==> config.mk <==
export PLATFORM = asap7
export DESIGN_NAME = apb_cdc_dst_port
export DESIGN_NICKNAME = d
export VERILOG_FILES = /design/src/rtl/apb_cdc_pkg.sv /design/src/rtl/cdc_toggle_sync.sv /design/src/rtl/apb_cdc_dst_port.sv
export SDC_FILE = /design/constraint.sdc
export NUM_CORES = 1
export LEC_CHECK = 0
export BUFFER_PORTS_ARGS = -buffer_cell BUFx4_ASAP7_75t_R
export CAP_MARGIN = 0
export CELL_PAD_IN_SITES_DETAIL_PLACEMENT = 0
export CELL_PAD_IN_SITES_GLOBAL_PLACEMENT = 1
export CORE_MARGIN = 2.5
export CORE_UTILIZATION = 43
export CORNER = TC
export DETAILED_ROUTE_END_ITERATION = 7
export PLACE_DENSITY = 0.95
export SLEW_MARGIN = 10
export SYNTH_ARGS = -nofsm -noshare
export SYNTH_HDL_FRONTEND = slang
export SYNTH_SLANG_ARGS = --single-unit
==> constraint.sdc <==
# times in ps, capacitances in fF
create_clock -name b_pclk -period 394 [get_ports b_pclk]
set_input_delay 59.1 -clock b_pclk [delete_from_list [all_inputs] [get_ports b_pclk]]
set_output_delay 59.1 -clock b_pclk [all_outputs]
set_load 5 [all_outputs]
==> src/rtl/apb_cdc_pkg.sv <==
// Shared types and default widths for both halves of the APB asynchronous bridge.
package apb_cdc_pkg;

  typedef enum logic [1:0] {
    IDLE   = 2'd0,
    SETUP  = 2'd1,
    ACCESS = 2'd2
  } apb_dst_state_e;

  localparam int APB_ADDR_WD = 32;
  localparam int APB_DATA_WD = 32;
  localparam int APB_PROT_WD = 3;

endpackage

==> src/rtl/cdc_toggle_sync.sv <==
// Multi-stage synchroniser for a toggle-encoded handshake line; emits the
// synchronised level and a registered one-cycle pulse per toggle.
module cdc_toggle_sync #(
  parameter int STAGES = 2
) (
  input  logic clk_i,
  input  logic rst_ni,
  input  logic async_i,
  output logic level_o,
  output logic edge_o
);

  logic [STAGES-1:0] sync_q;
  logic              hist_q;
  logic              edge_q;

  genvar gi;
  generate
    for (gi = 0; gi < STAGES; gi++) begin : g_stage
      if (gi == 0) begin : g_first
        always_ff @(posedge clk_i or negedge rst_ni) begin
          if (!rst_ni) sync_q[gi] <= 1'b0;
          else         sync_q[gi] <= async_i;
        end
      end else begin : g_next
        always_ff @(posedge clk_i or negedge rst_ni) begin
          if (!rst_ni) sync_q[gi] <= 1'b0;
          else         sync_q[gi] <= sync_q[gi-1];
        end
      end
    end
  endgenerate

  // The pulse is registered so downstream logic never sees a decode glitch.
  always_ff @(posedge clk_i or negedge rst_ni) begin
    if (!rst_ni) begin
      hist_q <= 1'b0;
      edge_q <= 1'b0;
    end else begin
      hist_q <= sync_q[STAGES-1];
      edge_q <= sync_q[STAGES-1] ^ hist_q;
    end
  end

  assign level_o = sync_q[STAGES-1];
  assign edge_o  = edge_q;

endmodule

==> src/rtl/apb_cdc_dst_port.sv <==
// Destination-side engine of the APB async bridge: turns a synchronised request
// toggle into an APB transfer and answers with a response toggle plus status.
module apb_cdc_dst_port
  import apb_cdc_pkg::*;
#(
  parameter int ADDR_WD     = APB_ADDR_WD,
  parameter int DATA_WD     = APB_DATA_WD,
  parameter int STRB_WD     = DATA_WD / 8,
  parameter int PROT_WD     = APB_PROT_WD,
  parameter int SYNC_STAGES = 2,
  parameter int TIMEOUT_CYC = 256
) (
  input  logic               b_pclk,
  input  logic               b_prst_n,
  output logic               b_psel,
  output logic               b_penable,
  output logic               b_pwrite,
  output logic [ADDR_WD-1:0] b_paddr,
  output logic [DATA_WD-1:0] b_pwdata,
  output logic [PROT_WD-1:0] b_pprot,
  output logic [STRB_WD-1:0] b_pstrb,
  input  logic [DATA_WD-1:0] b_prdata,
  input  logic               b_pready,
  input  logic               b_pslverr,
  input  logic               a_apb_req,
  input  logic               write,
  input  logic [ADDR_WD-1:0] addr,
  input  logic [DATA_WD-1:0] wdata,
  input  logic [PROT_WD-1:0] prot,
  input  logic [STRB_WD-1:0] strb,
  output logic               b_ready_req,
  output logic [DATA_WD-1:0] rdata,
  output logic               slverr,
  output logic               timeout,
  output logic               busy
);

  localparam int WCNT_WD = (TIMEOUT_CYC > 0) ? $clog2(TIMEOUT_CYC + 1) : 1;
  localparam logic [WCNT_WD-1:0] WCNT_LAST = WCNT_WD'((TIMEOUT_CYC > 0) ? TIMEOUT_CYC - 1 : 0);
  localparam logic [WCNT_WD-1:0] WCNT_MAX  = {WCNT_WD{1'b1}};

  apb_dst_state_e     state_q, state_d;
  logic               pending_q, pending_d;
  logic [WCNT_WD-1:0] wcnt_q;
  logic               pwrite_q;
  logic [ADDR_WD-1:0] paddr_q;
  logic [DATA_WD-1:0] pwdata_q;
  logic [PROT_WD-1:0] pprot_q;
  logic [STRB_WD-1:0] pstrb_q;
  logic               ready_req_q;
  logic [DATA_WD-1:0] rdata_q;
  logic               slverr_q;
  logic               timeout_q;

  logic req_edge;
  logic req_level_unused;
  logic latch;
  logic done;
  logic abort;
  logic wdog_expire;

  cdc_toggle_sync #(
    .STAGES (SYNC_STAGES)
  ) u_req_sync (
    .clk_i   (b_pclk),
    .rst_ni  (b_prst_n),
    .async_i (a_apb_req),
    .level_o (req_level_unused),
    .edge_o  (req_edge)
  );

  assign wdog_expire = (TIMEOUT_CYC != 0) && (wcnt_q == WCNT_LAST) && !b_pready;

  always_ff @(posedge b_pclk or negedge b_prst_n) begin
    if (!b_prst_n) begin
      state_q   <= IDLE;
      pending_q <= 1'b0;
    end else begin
      state_q   <= state_d;
      pending_q <= pending_d;
    end
  end

  // Early edges outside IDLE are remembered once; further ones are absorbed.
  always_comb begin
    state_d   = state_q;
    pending_d = pending_q;
    latch     = 1'b0;
    done      = 1'b0;
    abort     = 1'b0;
    case (state_q)
      IDLE: begin
        if (req_edge || pending_q) begin
          state_d   = SETUP;
          pending_d = 1'b0;
          latch     = 1'b1;
        end
      end
      SETUP: begin
        state_d = ACCESS;
        if (req_edge) pending_d = 1'b1;
      end
      ACCESS: begin
        if (req_edge) pending_d = 1'b1;
        if (b_pready) begin
          done    = 1'b1;
          state_d = IDLE;
        end else if (wdog_expire) begin
          abort   = 1'b1;
          state_d = IDLE;
        end
      end
      default: state_d = IDLE;
    endcase
  end

  always_ff @(posedge b_pclk or negedge b_prst_n) begin
    if (!b_prst_n) begin
      wcnt_q      <= '0;
      pwrite_q    <= 1'b0;
      paddr_q     <= '0;
      pwdata_q    <= '0;
      pprot_q     <= '0;
      pstrb_q     <= '0;
      ready_req_q <= 1'b0;
      rdata_q     <= '0;
      slverr_q    <= 1'b0;
      timeout_q   <= 1'b0;
    end else begin
      if (latch) begin
        pwrite_q <= write;
        paddr_q  <= addr;
        pwdata_q <= wdata;
        pprot_q  <= prot;
        pstrb_q  <= strb;
      end
      if (state_q == SETUP) begin
        wcnt_q <= '0;
      end else if (state_q == ACCESS && !b_pready && wcnt_q != WCNT_MAX) begin
        wcnt_q <= wcnt_q + 1'b1;
      end
      if (done) begin
        slverr_q    <= b_pslverr;
        timeout_q   <= 1'b0;
        ready_req_q <= ~ready_req_q;
        if (!pwrite_q) rdata_q <= b_prdata;
      end else if (abort) begin
        slverr_q    <= 1'b1;
        timeout_q   <= 1'b1;
        ready_req_q <= ~ready_req_q;
        if (!pwrite_q) rdata_q <= '0;
      end
    end
  end

  assign b_psel      = (state_q != IDLE);
  assign b_penable   = (state_q == ACCESS);
  assign b_pwrite    = pwrite_q;
  assign b_paddr     = paddr_q;
  assign b_pwdata    = pwdata_q;
  assign b_pprot     = pprot_q;
  assign b_pstrb     = pstrb_q;
  assign b_ready_req = ready_req_q;
  assign rdata       = rdata_q;
  assign slverr      = slverr_q;
  assign timeout     = timeout_q;
  assign busy        = (state_q != IDLE);

endmodule

==> results of run 1 <==
-- cell families (layout without fill, tap and decap cells) --
kind of cell,after synthesis,count (layout),synth area share [%]
flops,123,123,60.8
xor+xnor,2,2,0.418
simple gates,104,104,12.3
buf+inv,146,375,9.96
compound gates,127,127,16.5
other cells,1,123,0.0570
-- worst max-delay path: stages, from the launching register on --
cell         delay (ps)
DFFASRHQNx1          85
INVx1                38
NAND2x1              42
INVx1                15
BUFx4                34
-- flip-flops by register name, summed over array words and instances, names as in the netlist, 2 cells and up --
register,count
wcnt_q,9
state_q,2
b_pprot,3
b_pstrb,4
b_pwdata,32
rdata,32
b_paddr,32
-- what timing repair did --
action,CTS,global route
endpoints found under the hold margin,8,0
hold buffers,3,0
setup buffers,0,0
-- area by class of cell --
type	count	area (sq um)	share of cell area, %
tie	123	5.38	4.88
clock inverter	5	0.365	0.331
sequential	123	46.6	42.3
inverter	118	5.21	4.72
tap	96	2.80	2.54
multi-input combinational	233	22.4	20.3
timing repair buffer	225	22.9	20.7
clock buffer	27	4.59	4.16
-- path summary, 6_finish.rpt --
kind / cells past startpoint / from / slack [ps] / endpoint
setup / recovery: 4 / state_q[1] / 38 / b_penable
hold / removal: 2 / b_prdata[15] / 9 / rdata[15]
setup reg to reg: 4 / state_q[1] / 65 / b_pwdata[10]
hold reg to reg: 1 / u_req_sync.sync_q[0] / 44 / u_req_sync.level_o
max in group asynchronous: 3 / b_prst_n / 281 / b_paddr[1]
min in group asynchronous: 2 / b_prst_n / 10 / state_q[1]
-- per-stage QoR --
stage               setup WS [ps]  total power [mW]  util (%)  instance area, sq um  cells
global route                 24.2              2.19      64.0                   110    950
CTS                          35.5              2.14      64.0                   110    950
finish                       37.9              2.12      64.0                   110    950
detailed placement           73.7              1.75      61.0                   105    915
floorplan                     122              1.39         -                  82.1    625
global placement             77.6              1.74      61.0                   105    915
-- report_power, final --
part / internal (mW) / leakage, nW / switching (mW)
sequential: 0.582 / 20.7 / 0.0576
combinational: 0.481 / 52.0 / 0.619
clock: 0.236 / 6.98 / 0.144
total: 1.30 / 79.7 / 0.820
-- per-layer routing --
metal	vias up	track usage (%)	share of wire, %
M1	2153	-	-
M2	3046	14.4	33
M3	529	11.4	38
M4	136	7.89	21
M5	0	4.35	8.4
M6	0	0	0
M7	-	0	0
-- placed cells by master (no fill, tap or decap), types with 2 or more instances in the layout --
cell	netlist	final
AND2x2	71	71
AND3x1	4	4
AND4x1	2	2
AO21x1	77	76
AO32x1	32	32
AOI21x1	3	3
BUFx10	0	19
BUFx2	15	9
BUFx3	9	3
BUFx4	0	219
DFFASRHQNx1	123	123
INVx1	117	117
INVx3	0	5
NAND2x1	4	4
NOR2x1	6	6
OA211x2	3	3
OA21x2	6	6
OAI21x1	3	3
OR2x2	2	2
OR3x1	6	6
OR4x1	3	3
OR4x2	2	2
TIEHIx1	1	123
==> flow_summary.toml, run 1 <==
[power]
total_leakage_power_nw = 79.7
pwr_density_cell_nw_per_um2 = 19200
vdd_ir_drop_max_mv = 6.60

[cells_and_area]
num-fill-cells = 905
drive_above_1_share_pct = 40.6
syn_to_final_growth_pct = 43.7
nets = 950
insertedDiodeCount = 0

[yosys]
synth_top_cells_by_count = "DFFASRHQNx1, INVx1, AO21x1"
synth.distinct_cells = 32
synth_seq_area_share_pct = 60.8
avgSynthCellArea_sq_um = 0.153
yosys_register_bits = 123
yosysTopAreaCellShare_pct = 60.8
synth_top_area_cell = "DFFASRHQNx1"
synth_ff_type = "DFFASRHQNx1"
async_flop_share_pct = 100
yosys_warnings = 1
synth_area_leaders = "DFFASRHQNx1, AO21x1, AND2x2"
synthCells = 503
synth_area_sq_um = 76.7
yosysMostFrequentCell = "DFFASRHQNx1"

[cts]
cts.clk_slew.worst_paths_ps = 14
cts_resized = 0
cts_sinks = 123
htree_levels = 4
cts_tree = "done"
cts-root-buf = "BUFx4"
insertion_delay_ps = 82
cts_buffers = 17
cts_max_path_buffers = 2

[critical_path]
crit_arrival_ps = 297
crit_path_max_fanout = 8
cp.required_ps = 335
start_kind = "flop"
crit_type = "flop to primary output"
cp-end-kind = "primary output"

[grt]
grt_util_all_layers_pct = 7.52
grt_pass1_vias = 5525
grt_overflow_total = 0
grt_max_degree = 74
grt_pass1_wl_mm = 3.16

[run]
max_cap_viol_count = 0

[place]
hpwl_mm = 1.69
routabilityCongestion = 0.546
port_buffers = 218

[sta]
clock.fmax_ghz = 2.81
finalSetupTns_ps = 0
fin_crit_ps = 356
drv_slew = 0
tightest_slew_ps = 245
finalSetupViolations = 0
timing_hold_violations_final = 0
relSlewSlack_pct = 23.3
clock_skew_ps = 4.65
hold_ws_ps = 8.63
finalCritPeriodShare_pct = 90.4
rsz0062_at_grt = "false"

[drt]
dr_wl_m3_microns = 807
dr_wl_m4_microns = 453
ant_nets = 0
drc = 0
via_per_inst = 6.17
wl_m2_microns = 693
drt_pre_antenna_iters = 4
num_vias = 5864
wire_per_inst_microns = 2.24
first_iter_violations = 155
wirelength_mm = 2.13

[die]
io_pins = 219
dieHeight_microns = 18.4
row_count = 48
initial_core_util_pct = 44.6
dieWidth_microns = 18.4
core_sq_um = 172
die_area_sq_um = 337

[outcome]
status = "complete, no violations"

[min_path]
worstHoldPathType = "input port to flop"
No activity file was read; power rests on OpenSTA's default activity.
==> inputs of run 2 (changes only) <==
==> constraint.sdc (replaced) <==
# times in ps, capacitances in fF
create_clock -name b_pclk -period 394 [get_ports b_pclk]
set_input_delay 19.7 -clock b_pclk [delete_from_list [all_inputs] [get_ports b_pclk]]
set_output_delay 19.7 -clock b_pclk [all_outputs]
set_load 5 [all_outputs]
==> run 2 against run 1 <==
  * Maximum frequency up 6.8%
  * Final cell count is 26% higher
  * Routed wire length increased by 18%
  * Sequential share of layout area down 5.9 points
  * Largest power group unchanged
  * Core utilization rose by 10 points
  * Sequential power increased by 0.6%
  * Sequential cell count did not move
  * Count of clock-buffer cells in the layout is the same
==> flow_summary.toml, run 2 (synthesized netlist as in run 1, its figures left out) <==
[critical_path]
crit_type = "flop to flop"
crit_arrival_ps = 408
critical_path_buf_inv_count = 1
r2r-end = "rdata[30]"
cp-startpoint = "wcnt_q[5]"
crit_cells = 5
crit_path_top_delay_cell = "DFFASRHQNx1"
cp-end-kind = "flop"
cp.required_ps = 468
cp-endpoint = "rdata[30]"
path_delay_family = "simple AND/OR/NAND/NOR gates"
reg2reg_setup_slack_ps = 60
rr_worst_depth = 5
start_kind = "flop"
crit_path_max_fanout = 32
slowest_delay_ps = 82
r2r_start = "wcnt_q[5]"
crit_chain = "OR4x2, OA31x2, OR3x2, AO32x1, BUFx2"

[die]
row_count = 48
dieHeight_microns = 18.4
core_sq_um = 172
io_pins = 219
initial_core_util_pct = 44.6
die_area_sq_um = 337
dieWidth_microns = 18.4

[power]
p_switching_uw = 863
combinationalPowerShare_pct = 53.9
swShare_pct = 38.7
pwr_density_cell_nw_per_um2 = 17400
clock_power_share_pct = 17.3
internal-power_mw = 1.37
seqPwrFrac_pct = 28.8
vdd_ir_drop_max_mv = 4.82
total_leakage_power_nw = 96.7

[cts]
htree_levels = 4
cts-root-buf = "BUFx4"
cts_setup_buffers = 0
holdBufCountCts = 191
cts_sinks = 123
cts_resized = 0
cts.clk_slew.worst_paths_ps = 13
cts_max_path_buffers = 2
insertion_delay_ps = 82
cts_buffers = 17
cts_tree = "done"

[drt]
dr_wl_m4_microns = 456
dr_wl_m3_mm = 1.14
via_per_inst = 5.98
num_vias = 7135
first_iter_violations = 137
wl_m2_microns = 792
drt_pre_antenna_iters = 4
wire_per_inst_microns = 2.10
drc = 0
ant_nets = 0
wirelength_mm = 2.51

[cells_and_area]
drive_above_1_share_pct = 53.8
final_cell_mix = "BUFx2, BUFx4, DFFASRHQNx1, TIEHIx1, INVx1"
syn_to_final_growth_pct = 67.0
num-fill-cells = 733
final_common_cell = "BUFx2"
nets = 1194
insertedDiodeCount = 0

[run]
max_cap_viol_count = 0

[sta]
clock.fmax_ghz = 3.00
fin_crit_ps = 334
drv_slew = 0
timing_hold_violations_final = 0
finalCritPeriodShare_pct = 84.6
timing.final.ws_setup_ps = 60.5
finalSetupTns_ps = 0
rsz0062_at_grt = "false"
finalSetupViolations = 0
tightest_slew_ps = 272
relSlewSlack_pct = 15.1
clock_skew_ps = 4.17

[place]
routabilityCongestion = 0.548
hpwl_mm = 1.68
place_ws_ps = 72.6
port_buffers = 218

[grt]
grt_overflow_total = 0
grt_util_all_layers_pct = 8.52
grt_max_degree = 74
grt_pass1_wl_mm = 3.66
grt_pass1_vias = 6581

[min_path]
worstHoldPathType = "input port to flop"
worstHoldStart = "b_pslverr"

[outcome]
status = "complete, no violations"
run 2: cell count changes in the layout (fill, tap and decap cells not counted), sizes merged:
| cell | previous run | this run |
|---|---|---|
| BUF | 252 | 496 |
run 2: area by class of cell:
type / count / area (sq um) / area share [%]
Timing Repair Buffer: 469 / 40.6 / 31.7
Inverter: 118 / 5.21 / 4.06
Clock buffer: 27 / 4.67 / 3.64
Multi-Input combinational cell: 233 / 22.4 / 17.5
Clock inverter: 5 / 0.365 / 0.285
Tie cell: 123 / 5.38 / 4.20
Tap cell: 96 / 2.80 / 2.19
Sequential cell: 123 / 46.6 / 36.4
run 2: routing by layer:
metal	vias up	global-route usage [%]	share of wire, %
M7	-	0	0
M6	0	0	0
M5	0	3.15	4.7
M4	104	7.22	18
M3	657	15.4	46
M2	3733	16.6	32
M1	2641	-	-
run 2: how the worst min path moves through the flow:
stage | to | depth (start not counted) | slack, ps
floorplan | b_paddr[0] | 0 | -1
global placement | u_req_sync.sync_q[0] | 1 | 32
detailed placement | u_req_sync.sync_q[0] | 1 | 32
CTS | u_req_sync.sync_q[0] | 3 | -22
global route | slverr | 4 | 5
finish | slverr | 4 | 7
run 2: power groups by stage:
stage / combinational, mW / clock (mW) / sequential (mW)
3_5_place_dp: 1.11 / 0 / 0.648
4_1_cts: 1.19 / 0.389 / 0.642
3_3_place_gp: 1.10 / 0 / 0.645
5_1_grt: 1.25 / 0.401 / 0.650
2_1_floorplan: 0.757 / 0 / 0.634
6_report: 1.20 / 0.386 / 0.644
run 2: per-stage QoR:
step	std cells	hold slack [ps]	power (mW)	util [%]	area (sq um)
floorplan	625	-1.46	1.39	-	82.1
global placement	914	32.5	1.74	61.0	105
detailed placement	914	32.4	1.75	61.0	105
CTS	1137	-22.3	2.22	72.0	124
global route	1194	5.44	2.30	74.4	128
finish	1194	7.49	2.23	74.4	128
run 2: worst reg2reg max path, stage by stage, from the launching register on:
cell         delay, ps
DFFASRHQNx1         82
OR4x2               63
OA31x2              31
OR3x2               68
AO32x1              61
BUFx2               20
==> inputs of run 3 (changes only) <==
Settings changed: CORE_UTILIZATION 43 to 40, PLACE_DENSITY 0.95 to 0.9.
Clock period 394 ps to 340 ps, I/O delays scaled along.
==> run 3 against run 2 <==
  * Total power up 17%
  * Largest cell class unchanged
  * Core utilization down 5.1 points
  * Non-clock buffer count up 5
  * Sequential share of layout area down 0.19 points
  * Highest routed layer unchanged
==> flow_summary.toml, run 3 (synthesized netlist as in run 1, its figures left out) <==
[sta]
finalSetupTns_ps = 0
finalCritPeriodShare_pct = 93.6
clock.fmax_ghz = 3.14
tightest_slew_ps = 220
rsz0062_at_grt = "false"
timing_hold_violations_final = 0
drv_slew = 0
fin_crit_ps = 318
hold_ws_ps = 5.40
finalSetupViolations = 0
relSlewSlack_pct = 31.4
clock_skew_ps = 4.68

[cells_and_area]
nets = 1199
seq_area_sq_um = 46.6
final_common_cell = "BUFx2"
num-fill-cells = 829
insertedDiodeCount = 0
multi_input_area_sq_um = 22.4
syn_to_final_growth_pct = 67.8
drive_above_1_share_pct = 53.9
final_cell_mix = "BUFx2, BUFx4, DFFASRHQNx1, TIEHIx1, INVx1"

[power]
pwr_density_cell_nw_per_um2 = 20200
total_leakage_power_nw = 97.8
vdd_ir_drop_max_mv = 6.45

[grt]
grt_pass1_vias = 6435
grt_max_degree = 85
grt_overflow_total = 0
grt_util_all_layers_pct = 8.15
grt_pass1_wl_mm = 3.66

[outcome]
status = "complete, no violations"

[critical_path]
reg2reg_setup_slack_ps = 22
slowest_delay_ps = 71
cp-end-kind = "flop"
cp-endpoint = "rdata[16]"
cp-startpoint = "wcnt_q[1]"
cp.required_ps = 415
rr_worst_depth = 5
crit_type = "flop to flop"
r2r_start = "wcnt_q[1]"
r2r-end = "rdata[16]"
crit_chain = "OR4x2, OA31x2, OR3x2, AO32x1, BUFx2"
crit_path_top_delay_cell = "OR3x2"
start_kind = "flop"
crit_arrival_ps = 393
crit_path_max_fanout = 32

[die]
dieHeight_microns = 18.8
initial_core_util_pct = 41.3
dieWidth_microns = 18.8
io_pins = 219
die_area_sq_um = 355
row_count = 50
core_sq_um = 186

[cts]
cts-root-buf = "BUFx4"
cts_buffers = 17
cts.clk_slew.worst_paths_ps = 14
cts_sinks = 123
cts_tree = "done"
htree_levels = 4
cts_resized = 0
insertion_delay_ps = 82
cts_max_path_buffers = 2

[drt]
ant_nets = 0
drt_pre_antenna_iters = 4
first_iter_violations = 224
via_per_inst = 5.98
num_vias = 7171
wire_per_inst_microns = 2.10
drc = 0
wirelength_mm = 2.52

[min_path]
worstHoldPathType = "input port to flop"

[place]
port_buffers = 218
routabilityCongestion = 0.540
hpwl_mm = 1.65

[run]
max_cap_viol_count = 0
-- run 3: metrics by stage --
stage	instance area (sq um)	instances	util, %	total power, mW	worst slack, ps
after global routing	129	1200	69.3	2.68	5.12
after global placement	106	922	56.8	2.03	49.6
after detailed placement	106	922	56.8	2.04	40.7
after floorplan	82.1	625	-	1.61	68.4
after CTS	125	1143	67.0	2.59	19.5
final	129	1200	69.3	2.60	21.8
-- run 3: critical path: cells and delay by family, from the launching register on --
family	cells	cell delay (ps)
simple gates	2	132
compound gates	2	81
flops	1	70
buf+inv	1	20
-- run 3: worst min path at each step --
stage	to	depth (start not counted)	startpoint	slack [ps]
2_1_floorplan	b_paddr[0]	0	b_prst_n	-4
3_3_place_gp	u_req_sync.sync_q[0]	1	a_apb_req	30
3_5_place_dp	u_req_sync.sync_q[0]	1	a_apb_req	30
4_1_cts	u_req_sync.sync_q[0]	3	a_apb_req	-25
5_1_grt	slverr	4	b_pslverr	-0.1
6_report	slverr	4	b_pslverr	5
-- run 3: timing repair --
action,CTS,global route
setup buffers,0,0
hold buffers,192,57
hold endpoints to repair,145,29
-- run 3: power by group --
group          switching, mW  internal [mW]  leakage, nW
sequential            0.0642          0.675         20.7
clock                  0.169          0.286         7.30
combinational          0.765          0.641         69.8
-- run 3: final cells by class --
class,count,area share [%]
sequential,123,36.2
tap,100,2.26
multi-input combinational,233,17.4
clock inverter,4,0.249
inverter,118,4.04
clock buffer,25,3.66
timing repair buffer,474,32.0
tie,123,4.18
-- run 3: per-layer routing --
layer	wire length [microns]	GRT usage [%]
M2	815	16.4
M7	0	0
M6	0	0
M5	116	3.10
M4	503	7.94
M3	1080	13.4
